`src/rtl/tb_ctrl_pkg.sv`:
```
// Shared definitions for the run sequencer: FSM state encoding and the
// completion status codes reported on o_status.
package tb_ctrl_pkg;

    typedef enum logic [2:0] {
        S_IDLE  = 3'd0,
        S_CLEAR = 3'd1,
        S_RUN   = 3'd2,
        S_DRAIN = 3'd3,
        S_DONE  = 3'd4
    } state_e;

    localparam logic [1:0] ST_NONE  = 2'd0;  // no run finished yet
    localparam logic [1:0] ST_DONE  = 2'd1;  // sample count reached
    localparam logic [1:0] ST_ABORT = 2'd2;  // host abort
    localparam logic [1:0] ST_EVENT = 2'd3;  // stopped on monitor event

endpackage

```
`src/rtl/cycle_timer.sv`:
```
// Loadable down-counter with zero flag, used for the fixed-length waits of
// the run sequencer (CLEAR hold time and DRAIN time).
//
// Ports:
//   clk      clock
//   reset    asynchronous active-low reset (counter -> 0)
//   i_load   load i_value (has priority over i_dec)
//   i_value  value to load
//   i_dec    decrement by one, stopping at zero
//   o_zero   counter currently holds zero
module cycle_timer #(
    parameter int W = 8
) (
    input  logic         clk,
    input  logic         reset,
    input  logic         i_load,
    input  logic [W-1:0] i_value,
    input  logic         i_dec,
    output logic         o_zero
);

    logic [W-1:0] cnt_q, cnt_d;

    always_comb begin
        cnt_d = cnt_q;
        if (i_load) begin
            cnt_d = i_value;
        end else if (i_dec && (cnt_q != '0)) begin
            cnt_d = cnt_q - 1'b1;
        end
    end

    always_ff @(posedge clk or negedge reset) begin
        if (!reset) begin
            cnt_q <= '0;
        end else begin
            cnt_q <= cnt_d;
        end
    end

    assign o_zero = (cnt_q == '0);

endmodule

```
`src/rtl/run_sequencer.sv`:
```
// Run controller for the arithmetic testbench. A start command sequences one
// run: hold the chain in reset (CLEAR), enable the randomisers (RUN), let the
// DUT pipeline empty (DRAIN), then freeze the scoreboard and report (DONE).
//
// Ports:
//   clk              clock (same domain as the controlled chain)
//   reset            asynchronous active-low reset
//   i_start          single-cycle start request (IDLE/DONE only)
//   i_abort          abort request (CLEAR/RUN only)
//   i_sample_count   enabled cycles per run, 0 = free-run
//   i_drain_cycles   cycles to wait after enable drops
//   i_stop_on_event  end the run on the first monitor event
//   i_event          monitor event strobe
//   o_tb_reset       reset to randomisers/driver/monitor/scoreboard
//   o_enable         randomiser enable
//   o_freeze         scoreboard freeze
//   o_busy           run in progress (CLEAR, RUN, DRAIN)
//   o_done           run finished
//   o_status         0 none, 1 completed, 2 aborted, 3 stopped on event
//   o_sample_ctr     enabled cycles elapsed in the current/last run
module run_sequencer
    import tb_ctrl_pkg::*;
#(
    parameter int WIDTH        = 32,
    parameter int CLEAR_CYCLES = 4,
    parameter int DRAIN_WIDTH  = 8
) (
    input  logic                   clk,
    input  logic                   reset,
    input  logic                   i_start,
    input  logic                   i_abort,
    input  logic [WIDTH-1:0]       i_sample_count,
    input  logic [DRAIN_WIDTH-1:0] i_drain_cycles,
    input  logic                   i_stop_on_event,
    input  logic                   i_event,
    output logic                   o_tb_reset,
    output logic                   o_enable,
    output logic                   o_freeze,
    output logic                   o_busy,
    output logic                   o_done,
    output logic [1:0]             o_status,
    output logic [WIDTH-1:0]       o_sample_ctr
);

    // One timer serves both waits, so it must hold either load value.
    localparam int CLR_W = $clog2(CLEAR_CYCLES + 1);
    localparam int TW    = (CLR_W > DRAIN_WIDTH) ? CLR_W : DRAIN_WIDTH;
    localparam logic [TW-1:0] CLR_LOAD = TW'(CLEAR_CYCLES - 1);

    state_e                 state_q, state_d;
    logic [WIDTH-1:0]       count_q, count_d;
    logic [DRAIN_WIDTH-1:0] drain_q, drain_d;
    logic [WIDTH-1:0]       ctr_q, ctr_d;
    logic [1:0]             status_q, status_d;
    logic                   tb_reset_q, enable_q, freeze_q, busy_q, done_q;

    logic                   tmr_load, tmr_dec, tmr_zero;
    logic [TW-1:0]          tmr_val;
    logic [WIDTH-1:0]       ctr_inc;
    logic [DRAIN_WIDTH-1:0] drain_m1;
    logic                   count_hit;

    cycle_timer #(.W(TW)) u_timer (
        .clk     (clk),
        .reset   (reset),
        .i_load  (tmr_load),
        .i_value (tmr_val),
        .i_dec   (tmr_dec),
        .o_zero  (tmr_zero)
    );

    // Timer counts down to zero and the wait ends on the cycle it reads zero,
    // so N wait cycles need a load of N-1. A drain of 0 still spends one
    // cycle in DRAIN, same as a drain of 1.
    assign drain_m1  = (drain_q == '0) ? '0 : drain_q - 1'b1;
    assign ctr_inc   = (ctr_q == '1) ? ctr_q : ctr_q + 1'b1;
    // ctr_inc is the count including the current RUN cycle.
    assign count_hit = (count_q != '0) && (ctr_inc == count_q);

    always_comb begin
        state_d  = state_q;
        count_d  = count_q;
        drain_d  = drain_q;
        ctr_d    = ctr_q;
        status_d = status_q;
        tmr_load = 1'b0;
        tmr_dec  = 1'b0;
        tmr_val  = '0;

        case (state_q)
            S_IDLE, S_DONE: begin
                if (i_start) begin
                    state_d  = S_CLEAR;
                    count_d  = i_sample_count;
                    drain_d  = i_drain_cycles;
                    ctr_d    = '0;
                    status_d = ST_NONE;
                    tmr_load = 1'b1;
                    tmr_val  = CLR_LOAD;
                end
            end
            S_CLEAR: begin
                if (i_abort) begin
                    state_d  = S_DONE;
                    status_d = ST_ABORT;
                end else if (tmr_zero) begin
                    state_d = S_RUN;
                end else begin
                    tmr_dec = 1'b1;
                end
            end
            S_RUN: begin
                ctr_d = ctr_inc;
                if (i_abort || (i_stop_on_event && i_event) || count_hit) begin
                    state_d  = S_DRAIN;
                    tmr_load = 1'b1;
                    tmr_val  = TW'(drain_m1);
                    if (i_abort) begin
                        status_d = ST_ABORT;
                    end else if (i_stop_on_event && i_event) begin
                        status_d = ST_EVENT;
                    end else begin
                        status_d = ST_DONE;
                    end
                end
            end
            S_DRAIN: begin
                if (tmr_zero) begin
                    state_d = S_DONE;
                end else begin
                    tmr_dec = 1'b1;
                end
            end
            default: begin
                state_d = S_IDLE;
            end
        endcase
    end

    // Control outputs are decoded from the next state so they change on the
    // same edge as the state itself.
    always_ff @(posedge clk or negedge reset) begin
        if (!reset) begin
            state_q    <= S_IDLE;
            count_q    <= '0;
            drain_q    <= '0;
            ctr_q      <= '0;
            status_q   <= ST_NONE;
            tb_reset_q <= 1'b0;
            enable_q   <= 1'b0;
            freeze_q   <= 1'b0;
            busy_q     <= 1'b0;
            done_q     <= 1'b0;
        end else begin
            state_q    <= state_d;
            count_q    <= count_d;
            drain_q    <= drain_d;
            ctr_q      <= ctr_d;
            status_q   <= status_d;
            tb_reset_q <= (state_d == S_CLEAR);
            enable_q   <= (state_d == S_RUN);
            freeze_q   <= (state_d == S_DONE);
            busy_q     <= (state_d == S_CLEAR) || (state_d == S_RUN) || (state_d == S_DRAIN);
            done_q     <= (state_d == S_DONE);
        end
    end

    assign o_tb_reset   = tb_reset_q;
    assign o_enable     = enable_q;
    assign o_freeze     = freeze_q;
    assign o_busy       = busy_q;
    assign o_done       = done_q;
    assign o_status     = status_q;
    assign o_sample_ctr = ctr_q;

endmodule

```
`config.mk`:
```
export PLATFORM = ihp-sg13g2
export DESIGN_NAME = run_sequencer
export DESIGN_NICKNAME = d
export VERILOG_FILES = /design/src/rtl/tb_ctrl_pkg.sv /design/src/rtl/cycle_timer.sv /design/src/rtl/run_sequencer.sv
export SDC_FILE = /design/constraint.sdc
export NUM_CORES = 1
export LEC_CHECK = 0
export ABC_AREA = 1
export BUFFER_PORTS_ARGS = -buffer_cell sg13g2_buf_2
export CORE_ASPECT_RATIO = 1.5
export CORE_MARGIN = 20
export CORE_UTILIZATION = 61
export DETAILED_ROUTE_END_ITERATION = 7
export PLACE_DENSITY = 0.87
export SLEW_MARGIN = 20
export SYNTH_ARGS = -nofsm -noshare
export SYNTH_HDL_FRONTEND = slang
export SYNTH_SLANG_ARGS = --single-unit
```
`constraint.sdc`:
```
create_clock -name clk -period 5.5 [get_ports clk]
set_input_delay 0.825 -clock clk [delete_from_list [all_inputs] [get_ports clk]]
set_output_delay 0.825 -clock clk [all_outputs]
set_load 0.02 [all_outputs]
```
`ihp-sg13g2_excerpts/config.mk`:
```
# Some lines of ihp-sg13g2/config.mk
# The design's config.mk overrides what is set with ?=.
export DONT_USE_CELLS += \
sg13g2_lgcp_1 \
sg13g2_sighold \
sg13g2_slgcp_1 \
sg13g2_dfrbp_2
export IO_PLACER_V ?= Metal2
export IO_PLACER_H ?= Metal3
export MIN_ROUTING_LAYER    ?= Metal2
export MAX_ROUTING_LAYER    ?= Metal5
```
`ihp-sg13g2_excerpts/tech.lef`:
```
# Some lines of ihp-sg13g2/lef/sg13g2_tech.lef
LAYER Metal1
  TYPE ROUTING ;
  DIRECTION HORIZONTAL ;
  PITCH 0.42 ;
  WIDTH 0.16 ;
END Metal1
LAYER Metal2
  TYPE ROUTING ;
  DIRECTION VERTICAL ;
  PITCH 0.48 ;
  WIDTH 0.20 ;
END Metal2
LAYER Metal3
  TYPE ROUTING ;
  DIRECTION HORIZONTAL ;
  PITCH 0.42 ;
  WIDTH 0.20 ;
END Metal3
LAYER Metal4
  TYPE ROUTING ;
  DIRECTION VERTICAL ;
  PITCH 0.48 ;
  WIDTH 0.20 ;
END Metal4
LAYER Metal5
  TYPE ROUTING ;
  DIRECTION HORIZONTAL ;
  PITCH 0.42 ;
  WIDTH 0.20 ;
END Metal5
# Some lines of ihp-sg13g2/lef/sg13g2_stdcell.lef
SITE CoreSite
  CLASS CORE ;
  SIZE 0.48 BY 3.78 ;
END CoreSite
```
`ihp-sg13g2_excerpts/setRC.tcl`:
```
# Some lines of ihp-sg13g2/setRC.tcl
# kohm/um and pF/um, for estimates until the routed wires are extracted.
set_layer_rc -layer Metal2 -resistance 2.53519E-03 -capacitance 1.69121E-04
set_layer_rc -layer Metal3 -resistance 1.54329E-03 -capacitance 1.82832E-04
set_layer_rc -layer Metal4 -resistance 6.31424E-04 -capacitance 1.66454E-04
set_layer_rc -layer Metal5 -resistance 6.84051E-04 -capacitance 8.57431E-05
set_wire_rc -signal -resistance 2.07259E-03 -capacitance 1.73072E-04
set_wire_rc -clock -resistance 2.48603E-03 -capacitance 1.44812E-04
```
`ihp-sg13g2_excerpts/cells.lib`:
```
/* Parts of the Liberty data used for synthesis and timing (excerpt, values as in the source).
   Cells: for some kinds of gate, the type with the most instances after synthesis of the first run.
   It also covers part of the worst setup path after synthesis of the first run. Delay tables are
   given for some arcs of that path, cut to the rows and columns near its slews and loads. Where
   several tables fit an arc's edges, the slowest sets its delay; tables that set no delay on this
   path are left out. Everything else is left out. */
/* ihp-sg13g2/lib/sg13g2_stdcell_typ_1p20V_25C.lib */
library (sg13g2_stdcell_typ_1p20V_25C) {
  delay_model : table_lookup;
  capacitive_load_unit (1,pf);
  leakage_power_unit : "1pW";
  time_unit : "1ns";
  voltage_unit : "1V";
  input_threshold_pct_fall : 50;
  input_threshold_pct_rise : 50;
  nom_temperature : 25;
  nom_voltage : 1.2;
  output_threshold_pct_fall : 50;
  output_threshold_pct_rise : 50;
  slew_lower_threshold_pct_fall : 20;
  slew_lower_threshold_pct_rise : 20;
  slew_upper_threshold_pct_fall : 80;
  slew_upper_threshold_pct_rise : 80;
  operating_conditions (sg13g2_stdcell_typ_1p20V_25C) {
    process : 1;
    temperature : 25;
    voltage : 1.2;
  }
  lu_table_template (TIMING_DELAY_7x7ds1) {
    variable_1 : input_net_transition;
    variable_2 : total_output_net_capacitance;
  }
  cell (sg13g2_buf_8) {
    area : 23.5872;
    pin (X) {
      direction : "output";
      function : "A";
      timing () {
        related_pin : "A";
        timing_sense : positive_unate;
        timing_type : combinational;
        cell_rise (TIMING_DELAY_7x7ds1) {
          index_1 ("0.0186, 0.0966, 0.174");
          index_2 ("0.001, 0.1872, 0.312");
          values ( \
            "0.0558704, 0.128711, 0.172578", \
            "0.0936785, 0.167695, 0.211413", \
            "0.118276, 0.194256, 0.23788" \
          );
        }
      }
    }
    pin (A) {
      direction : "input";
      capacitance : 0.00856578;
    }
  }
  cell (sg13g2_dfrbpq_1) {
    area : 48.9888;
    cell_leakage_power : 510.516;
    pin (Q) {
      direction : "output";
      function : "IQ";
      timing () {
        related_pin : "CLK";
        timing_sense : non_unate;
        timing_type : rising_edge;
        cell_rise (TIMING_DELAY_7x7ds1) {
          index_1 ("0.0186, 0.0966, 0.174");
          index_2 ("0.039, 0.0648");
          values ( \
            "0.264872, 0.336742", \
            "0.303134, 0.374646", \
            "0.328671, 0.400172" \
          );
        }
      }
    }
    pin (CLK) {
      direction : "input";
      capacitance : 0.00276968;
    }
    pin (D) {
      direction : "input";
      capacitance : 0.00141962;
    }
    pin (RESET_B) {
      direction : "input";
      capacitance : 0.00508666;
    }
    ff (IQ,IQN) {
      clear : "RESET_B'";
      clocked_on : "CLK";
      next_state : "D";
    }
  }
  cell (sg13g2_inv_1) {
    area : 5.4432;
    cell_leakage_power : 63.0032;
    pin (Y) {
      direction : "output";
      function : "!(A)";
    }
    pin (A) {
      direction : "input";
      capacitance : 0.00286745;
    }
  }
  cell (sg13g2_nand2_1) {
    area : 7.2576;
    cell_leakage_power : 81.2456;
    pin (Y) {
      direction : "output";
      function : "!(A*B)";
    }
    pin (A) {
      direction : "input";
      capacitance : 0.00288593;
    }
    pin (B) {
      direction : "input";
      capacitance : 0.00297812;
    }
  }
  cell (sg13g2_nand4_1) {
    area : 10.8864;
    pin (Y) {
      direction : "output";
      function : "!(A*B*C*D)";
      timing () {
        related_pin : "A";
        timing_sense : negative_unate;
        timing_type : combinational;
        cell_fall (TIMING_DELAY_7x7ds1) {
          index_1 ("0.0966, 0.174, 0.3294");
          index_2 ("0.001, 0.0234");
          values ( \
            "0.0832838, 0.269501", \
            "0.101703, 0.302745", \
            "0.128065, 0.362824" \
          );
        }
      }
    }
    pin (A) {
      direction : "input";
      capacitance : 0.00287103;
    }
    pin (B) {
      direction : "input";
      capacitance : 0.00301034;
    }
    pin (C) {
      direction : "input";
      capacitance : 0.00302907;
    }
    pin (D) {
      direction : "input";
      capacitance : 0.00299934;
    }
  }
  cell (sg13g2_nor2_1) {
    area : 7.2576;
    cell_leakage_power : 82.9235;
    pin (Y) {
      direction : "output";
      function : "!(A+B)";
      timing () {
        related_pin : "A";
        timing_sense : negative_unate;
        timing_type : combinational;
        cell_rise (TIMING_DELAY_7x7ds1) {
          index_1 ("0.0186, 0.0966");
          index_2 ("0.001, 0.0234");
          values ( \
            "0.0419479, 0.172917", \
            "0.0656106, 0.20404" \
          );
        }
      }
    }
    pin (A) {
      direction : "input";
      capacitance : 0.00304068;
    }
    pin (B) {
      direction : "input";
      capacitance : 0.00291906;
    }
  }
  cell (sg13g2_o21ai_1) {
    area : 9.072;
    pin (Y) {
      direction : "output";
      function : "!((A1+A2)*B1)";
      timing () {
        related_pin : "B1";
        timing_sense : negative_unate;
        timing_type : combinational;
        when : "(!A1 * A2)";
        cell_fall (TIMING_DELAY_7x7ds1) {
          index_1 ("0.0186, 0.0966");
          index_2 ("0.001, 0.0234");
          values ( \
            "0.0305325, 0.125421", \
            "0.0513187, 0.164905" \
          );
        }
      }
    }
    pin (A1) {
      direction : "input";
      capacitance : 0.00337155;
    }
    pin (A2) {
      direction : "input";
      capacitance : 0.0033406;
    }
    pin (B1) {
      direction : "input";
      capacitance : 0.00320963;
    }
  }
}
```
# == After elaboration in Yosys (flattened, before gate mapping) ==
# Index checks and enable logic that the tools add are counted.
# totals
reg_bits,89
inputBits,46
out_inout_bits,39
elab_cells,72
# op_classes
addsub,3
n_eq_ne,13
n_mux,27
n_reduce_logical,19
# ops
op,count
$mux 32,2
$pmux 32 s2,1
$add 32x1->32 const B,1
$eq 32x32->1,1
$eq 32x32->1 const B,1
$mux 8,4
$reduce_bool 32->1,1
$logic_not 8->1,2
$pmux 8 s2,1
$sub 8x1->8 const B,2
$mux 3,5
$eq 3x2->1 const B,4
$mux 2,6
$pmux 3 s4,1
$reduce_bool 8->1,1
$eq 3x1->1 const B,2
$eq 3x3->1 const B,2
$ne 2x2->1 const B,3
$pmux 2 s3,1
$logic_or 1x1->1,4
$mux 1,4
$pmux 1 s2,2
$reduce_and 2->1,2
$reduce_and 4->1,1
5 further kinds,8

# == Longest topological paths before layout ==
# Gate-level depths: netlist of the first run.
# logic_depth
word_depth,10
ltp_mapped,31

# == Modules after synthesis ==
# From an unflattened synthesis of the first run, not the netlist that was laid out.
# hier_totals
cells_unflattened,690
area_unflattened_um2,9654.4
# by_module_without_submodules
module,n_inst,cells_per_inst,area_each_um2,seq_area_each_um2
run_sequencer,1,615,8703.7,3919.1
cycle_timer,1,75,950.7,391.9

# == Worst setup path after synthesis of the first run ==
# Ideal clock, no wire load.
# synth_timing
kind,flip-flop to flip-flop
from,"register ctr_q[0], in the netlist o_sample_ctr[0]"
to,register u_timer.cnt_q[5]
setup_time_ns,0.118
arrival_time_ns,3.555
required_time_ns,5.382
path_slack_ns,1.827
stages_incl_launch_ff,30
path_buffers,3
period_less_slack_ns,3.673
cell_sequence,dfrbpq_1 -> nand2_2 -> nor3_2 -> nand4_1 -> nor3_2 -> nand4_1 -> nor3_2 -> nand4_1 -> nor3_2 -> nand4_1 -> nor3_2 -> nand4_1 -> nor3_2 -> nand4_1 -> buf_4 -> buf_8 -> nand2_1 -> xnor2_1 -> nand2_1 -> nor2_1 -> nand2_1 -> nor2_1 -> nand2_2 -> nand2_2 -> nand2_2 -> nand2_2 -> buf_8 -> o21ai_1 -> nor2_1 -> nor2_1
# synth_via
elab_chain_len,8
elab_cells_between_ends,12
classes_between,add/sub: 1; eq/ne: 2; mux: 6; reduce/logical: 3
# synth_rtl
element,line_no,source
start: declaration,run_sequencer.sv:53,"logic [WIDTH-1:0] ctr_q, ctr_d;"
start signal: assignment,run_sequencer.sv:158,ctr_q <= ctr_d;
$add 32x1->32 or $eq 32x32->1 (tied branches),run_sequencer.sv:76,assign ctr_inc = (ctr_q == '1) ? ctr_q : ctr_q + 1'b1;
$mux 32 (*),run_sequencer.sv:76,
$eq 32x32->1 (*),run_sequencer.sv:78,assign count_hit = (count_q != '0) && (ctr_inc == count_q);
$logic_and 1x1->1 (*),run_sequencer.sv:78,
$logic_or 1x1->1 (*),run_sequencer.sv:114,if (i_abort || (i_stop_on_event && i_event) || count_hit) begin
$mux 8 or $mux 1 (tied branches),run_sequencer.sv:114,
$pmux 8 s2 or $pmux 1 s2 (tied branches),run_sequencer.sv:90,case (state_q)
$mux 8 or $reduce_bool 2->1 (tied branches),--,
end signal: assignment,cycle_timer.sv:37,cnt_q <= cnt_d;
end: declaration,cycle_timer.sv:22,"logic [W-1:0] cnt_q, cnt_d;"
# Mark *: on every way between the ends. The rest lies on a longest branch, timed or not.
# A chain may end at the register's enable or synchronous reset.

# == Worst setup path in the final report of the first run ==
# layout_timing
from,"register ctr_q[0], in the netlist o_sample_ctr[0]"
to,register u_timer.cnt_q[3]
# The elaborated chain is that of the path after synthesis.

# == The excerpt's cells in the synthesized netlist of the first run ==
# synth_cell_usage
cell,count,total_area_um2
nand2_1,124,899.9
dfrbpq_1,88,4311.0
nor2_1,64,464.5
inv_1,58,315.7
o21ai_1,51,462.7
nand4_1,9,98.0
buf_8,4,94.3
types not in the excerpt (15),178,2151.9
all cells,576,8798.0

# == Cell delays on the worst setup path before layout of the first run ==
# Ideal clock, no wire load.
# synth_path_start
kind,flip-flop to flip-flop
launch_clk_at_ns,0.0000
# synth_path_arcs
cell,arc,edges,input_slew_ns,load_pF,cell_delay_ns,out_arrival_ns
dfrbpq_1,CLK to Q,rise to rise,0.0000,0.0402,0.2590,0.2590
nand2_2,B to Y,rise to fall,0.1703,0.0136,0.1059,0.3650
nor3_2,C to Y,fall to rise,0.0726,0.0162,0.1325,0.4975
nand4_1,A to Y,rise to fall,0.1418,0.0165,0.2287,0.7262
nor3_2,C to Y,fall to rise,0.2218,0.0128,0.1523,0.8785
nand4_1,A to Y,rise to fall,0.1422,0.0165,0.2293,1.1078
nor3_2,C to Y,fall to rise,0.2223,0.0128,0.1524,1.2601
nand4_1,A to Y,rise to fall,0.1423,0.0164,0.2285,1.4887
nor3_2,C to Y,fall to rise,0.2214,0.0128,0.1522,1.6409
nand4_1,A to Y,rise to fall,0.1422,0.0165,0.2293,1.8701
nor3_2,C to Y,fall to rise,0.2223,0.0162,0.1701,2.0403
nand4_1,A to Y,rise to fall,0.1614,0.0111,0.1883,2.2286
(+6 left out),--,--,--,--,--,--
nand2_1,A to Y,rise to fall,0.0609,0.0031,0.0521,2.9114
nor2_1,A to Y,fall to rise,0.0381,0.0029,0.0593,2.9707
nand2_1,A to Y,rise to fall,0.0465,0.0031,0.0476,3.0182
nor2_1,A to Y,fall to rise,0.0354,0.0060,0.0763,3.0946
nand2_2,B to Y,rise to fall,0.0698,0.0083,0.0665,3.1611
nand2_2,A to Y,fall to rise,0.0456,0.0115,0.0440,3.2051
nand2_2,A to Y,rise to fall,0.0484,0.0119,0.0616,3.2667
nand2_2,A to Y,fall to rise,0.0603,0.0248,0.0715,3.3382
buf_8,A to X,rise to rise,0.0661,0.0288,0.0899,3.4281
o21ai_1,B1 to Y,rise to fall,0.0298,0.0028,0.0416,3.4697
nor2_1,B to Y,fall to rise,0.0403,0.0030,0.0539,3.5236
nor2_1,B to Y,rise to fall,0.0477,0.0014,0.0310,3.5546
# synth_path_end
arrival_time_ns,3.5546
required_time_ns,5.3817
path_slack_ns,1.8271

==> results of run 1 <==
cells in the final DEF, fill, tap and decap left out:
master / n
a21o_1: 1
nand2b_1: 11
nand3_1: 16
nand3b_1: 1
buf_1: 39
nor3_2: 6
xor2_1: 3
buf_8: 1
nor2_1: 64
nor2b_1: 13
a21oi_1: 31
nand2_2: 5
and2_1: 3
inv_1: 66
xnor2_1: 33
buf_2: 85
mux2_1: 33
buf_16: 16
dfrbpq_1: 88
nand2_1: 124
nand4_1: 9
nor3_1: 4
o21ai_1: 51
kinds of logic after synthesis:
logic type	after synthesis
AOI/OAI and AO/OA	83
xor gates and xnor gates	36
buffers and inverters	80
DFF	88
muxes	33
and+or+nand+nor	256
final cells by class:
type / instances / area [um^2]
timing repair buffer: 124 / 1054
fill: 602 / 3591
clock buffer: 17 / 749.3
sequential: 88 / 4311
multi-input combinational: 408 / 3932
inverter: 58 / 315.7
clock inverter: 8 / 43.55
metrics by stage:
stage          total power, uW  cell area, um^2  setup slack [ns]
4_1_cts                   2114            10380            0.6170
3_5_place_dp              1469             9589            0.7001
6_report                  2106            10410            0.6632
3_3_place_gp              1453             9589            0.9934
5_1_grt                   2185            10410            0.1572
2_1_floorplan             1365             8798             1.827
path summary, 6_finish.rpt:
kind / to / startpoint / cells after the start
setup / recovery: u_timer.cnt_q[3]$_DFFE_PN0P_ / o_sample_ctr[0]$_DFFE_PN0P_ / 31
hold / removal: count_q[10]$_DFFE_PN0P_ / count_q[10]$_DFFE_PN0P_ / 2
setup reg to reg: u_timer.cnt_q[3]$_DFFE_PN0P_ / o_sample_ctr[0]$_DFFE_PN0P_ / 31
hold reg to reg: count_q[10]$_DFFE_PN0P_ / count_q[10]$_DFFE_PN0P_ / 2
max in group asynchronous: o_sample_ctr[4]$_DFFE_PN0P_ / reset / 5
min in group asynchronous: o_done$_DFF_PN0_ / reset / 1
power by group through the flow:
stage	logic, uW	registers, uW	clock network (uW)
4_1_cts	333	1140	645
3_5_place_dp	327	1140	0
6_report	333	1130	638
5_1_grt	369	1150	669
3_3_place_gp	317	1140	0
2_1_floorplan	245	1120	0
sequential cells by signal, summed over array words and instances (netlist names):
register,cells
o_enable,1
o_sample_ctr,32
o_busy,1
count_q,32
o_tb_reset,1
u_timer.cnt_q,8
o_done,1
o_status,2
drain_q,8
state_q,2
routing by layer:
metal / routed length [um] / part of all wire / vias to the layer above / GRT usage
Metal5: 0 / 0 / - / 0
Metal4: 987 / 0.055 / 0 / 0.001686
Metal3: 6649 / 0.37 / 163 / 0.1271
Metal2: 10230 / 0.57 / 1965 / 0.2906
Metal1: - / - / 2170 / -
tightest hold or removal path, cell delays in order, from the launching register on:
cell	delay (ns)
dfrbpq_1	0.17
inv_1	0.05
a21oi_1	0.05
cell usage after synthesis:
cell type / number
a21o_1: 1
a21oi_1: 31
and2_1: 3
buf_1: 16
buf_4: 2
buf_8: 4
dfrbpq_1: 88
inv_1: 58
mux2_1: 33
nand2_1: 124
nand2_2: 5
nand2b_1: 11
nand3_1: 16
nand3b_1: 1
nand4_1: 9
nor2_1: 64
nor2b_1: 13
nor3_1: 4
nor3_2: 6
o21ai_1: 51
xnor2_1: 33
xor2_1: 3
repair_timing:
action / 4_1_cts / 5_1_grt
hold buffers: 0 / 0
setup endpoints to repair: 0 / 1
setup buffers: 0 / 3
==> results.yml, run 1 <==
die:
  start_util: 0.6286
  core-area_um2: 14000
  rows: 38
  die-area_um2: 25830
  chipHeight_um: 187.1
  fp.dieW_um: 138.1
  nWellTaps: 0
  io_pins: 85
power:
  p_leak_uw: 0.3026
  power_frac_seq: 0.539
  powerDensity_nw_per_um2: 202.4
  power_frac_clock: 0.303
  ir_worst_vdd_uv: 4125
  p_switching_uw: 442.2
  switching_share: 0.2100
  p_int_uw: 1664
  p_comb_frac: 0.158
flow_run:
  drv_cap: 0
clock_tree:
  path_clk_slew_ns: 0.03
  cts_made_buffers: 17
  cts_resized: 0
  cts_buffer_depth: 2
  insertion_delay_ns: 0.30
  h-tree-depth: 4
  cts_tree: "done"
  clock-sinks: 88
  cts-root-buf: "buf_8"
global_routing:
  antenna_found_initial: 0
  overflow: 0
  grt_max_degree: 17
  grt_usage: 0.09878
  grt_pass1_vias: 4102
  grt_first_pass_wirelength_um: 27930
critical_path:
  worst_path_largest_cell_delay_ns: 0.29
  critPathSlowestCell: "nand4_1"
  r2r_slack_ns: 0.66
  critical_path_class: "reg -> reg"
  crit_fanout: 8
  required_ns: 5.68
  critPathTopFamily: "simple AND/OR/NAND/NOR gates"
  arrival_ns: 5.02
  endpoint_kind: "register"
  timing.critical_path.buf_inv: 5
  cp-start-kind: "register"
drt:
  dr.pass1.iters: 5
  wirelength_um: 17870
  drtIter0Drc: 329
  via_per_inst: 6.114
  drcViolationCount: 0
  dr_total_vias: 4298
  wire_per_inst_um: 25.42
  ant_nets: 0
sta:
  min_period_ns: 4.837
  rsz0062_at_grt: "false"
  fin_worst_skew_ns: 0.007915
  tightest_slew_ns: 0.4268
  final_max_slew_viol_count: 0
  finalSetupTns_ns: 0
  holdWs_ns: 0.3024
  final.period_utilization: 0.8794
  fmax_mhz: 206.7
  drv_fanout: 1
  setup_violations: 0
  hold_viol_final: 0
  slew_headroom: 0.8298
finish:
  syn2layout_area_growth_pct: 18.27
  fin_util: 0.7435
  num-nets-final: 743
  drive_above_1_share: 0.1607
  fin_cells: 703
  antennaDiodeCount: 0
yosys:
  synth_xor_area_frac: 0.05939
  synth_top_cell_area_share: 0.4900
  synthCells: 576
  synth_comb_area_leader: "simple AND/OR/NAND/NOR gates"
  yosysWarningCount: 1
  synth_cell_types: 22
  synthMuxAreaShare: 0.06806
  synth_nets: 622
  yosys.area_share.simple: 0.2335
  ys_seq_area_frac: 0.4900
  yosys.area.top_type: "dfrbpq_1"
  yosys-top-cells-area: "dfrbpq_1 49%, nand2_1 10%, mux2_1 6.8%"
  syn_area_um2: 8798
  ys_seq_elements: 88
  synth_compound_area_frac: 0.08600
  syn_avg_cell_area_um2: 15.27
placement:
  hpwl_um: 14160
  dp.cells: 675
  routabilityCongestion: 0.5462
  io_buffer_count: 84
status:
  status: "finished, violations left"
  violations: "fanout limit"
hold_path:
  min_path_type: "reg -> reg"
No activity file was read; power rests on OpenSTA's default activity.
==> inputs of run 2 (changes only) <==
- CORE_UTILIZATION: 61 -> 55
- PLACE_DENSITY: 0.87 -> 0.79
==> run 2 against run 1 <==
The flow still finishes with violations (fanout limit). Largest power group unchanged. Via count shrank 0.88%. Sequential share of layout area increased by 0.094 points. Clock skew is 0.0016 ns lower. Clock power about the same. Largest cell class unchanged. Sequential power about the same.
==> results.yml, run 2 (synthesis results as in run 1) <==
status:
  status: "finished, violations left"
  violations: "fanout limit"
die:
  nWellTaps: 0
  core-area_um2: 15530
  chipHeight_um: 194.9
  start_util: 0.5665
  io_pins: 85
  rows: 40
  fp.dieW_um: 143.3
  die-area_um2: 27920
sta:
  holdWs_ns: 0.3061
  slew_headroom: 0.8267
  fmax_mhz: 199.6
  drv_fanout: 1
  fin_worst_skew_ns: 0.006282
  rsz0062_at_grt: "false"
  setup_violations: 0
  min_period_ns: 5.009
  final.period_utilization: 0.9107
  finalSetupTns_ns: 0
  final_max_slew_viol_count: 0
  hold_viol_final: 0
  tightest_slew_ns: 0.4345
hold_path:
  min_path_type: "reg -> reg"
clock_tree:
  h-tree-depth: 4
  cts_buffer_depth: 2
  cts-root-buf: "buf_8"
  clock-sinks: 88
  cts_resized: 0
  holdBufCountCts: 0
  cts_made_buffers: 17
  post-cts-setup-buffer-count: 0
  path_clk_slew_ns: 0.03
  insertion_delay_ns: 0.30
  cts_tree: "done"
global_routing:
  grt_first_pass_wirelength_um: 27220
  grt_pass1_vias: 3949
  grt_usage: 0.08918
  overflow: 0
  antenna_found_initial: 0
  grt_max_degree: 17
placement:
  dp.cells: 675
  postPlaceCellArea_um2: 9589
  io_buffer_count: 84
  hpwl_um: 14320
  routabilityCongestion: 0.5433
finish:
  syn2layout_area_growth_pct: 18.00
  drive_above_1_share: 0.1600
  antennaDiodeCount: 0
  layout_common_cells: "124 x nand2_1, 88 x dfrbpq_1, 84 x buf_2"
  multi_input_area_um2: 3932
  num-nets-final: 740
  fin_cells: 700
  layout_commonest_cell: "nand2_1"
  nFillCells: 748
  seqCellArea_um2: 4311
  final_area_um2: 10380
drt:
  ant_nets: 0
  drcViolationCount: 0
  dr_total_vias: 4260
  dr.pass1.iters: 4
  via_per_inst: 6.086
  wire_per_inst_um: 25.40
  drtIter0Drc: 234
  wirelength_um: 17780
power:
  ir_worst_vdd_uv: 2914
  powerDensity_nw_per_um2: 202.8
  p_leak_uw: 0.3959
critical_path:
  arrival_ns: 5.19
  critPathSlowestCell: "nand4_1"
  crit_fanout: 8
  cp-start-kind: "register"
  endpoint_kind: "register"
  critical_path_class: "reg -> reg"
  required_ns: 5.68
  worst_path_largest_cell_delay_ns: 0.42
flow_run:
  drv_cap: 0
==> run 2: changes by cell type in the layout (fill, tap and decap cells not counted), sizes merged <==
cell,before,now
buf,141,138
==> run 2: critical path, delay by kind of cell (launching register included) <==
kind / cells / cell delay (ns)
simple gates: 26 / 4.01
flops: 1 / 0.25
buf+inv: 3 / 0.56
compound gates: 1 / 0.08
==> run 2: final cells by class <==
cell class,count,share of cell area
timing repair buffer,121,0.09927
sequential,88,0.4152
inverter,58,0.03041
clock inverter,8,0.004194
multi-input combinational,408,0.3787
clock buffer,17,0.07218
==> run 2: final timing paths <==
kind                                              from                           end  slack [ns]  depth (start not counted)
max                        o_sample_ctr[0]$_DFFE_PN0P_  u_timer.cnt_q[5]$_DFFE_PN0P_        0.49                         30
max reg2reg                o_sample_ctr[0]$_DFFE_PN0P_  u_timer.cnt_q[5]$_DFFE_PN0P_        0.49                         30
min                            count_q[19]$_DFFE_PN0P_       count_q[19]$_DFFE_PN0P_        0.31                          2
min in group asynchronous                        reset       count_q[30]$_DFFE_PN0P_        0.72                          1
min reg2reg                    count_q[19]$_DFFE_PN0P_       count_q[19]$_DFFE_PN0P_        0.31                          2
max in group asynchronous                        reset        count_q[4]$_DFFE_PN0P_        3.94                          4
==> run 2: metal layers <==
layer / vias up / wire length [um] / global-route usage
Metal1: 2168 / - / -
Metal2: 1930 / 10120 / 0.2540
Metal5: - / 35 / 0
Metal4: 5 / 1015 / 0.0008042
Metal3: 157 / 6607 / 0.1154
==> run 2: where the power goes <==
part	switching, uW	internal [uW]
logic	168	164
clock network	199	439
registers	74.7	1060
total	442	1660
==> run 2: stage by stage <==
step	util	power, uW	worst slack [ns]
floorplan	-	1365	1.827
finish	0.6685	2105	0.4912
global placement	0.6174	1457	0.9856
CTS	0.6685	2117	0.6202
global route	0.6685	2190	0.06710
detailed placement	0.6174	1470	0.6508
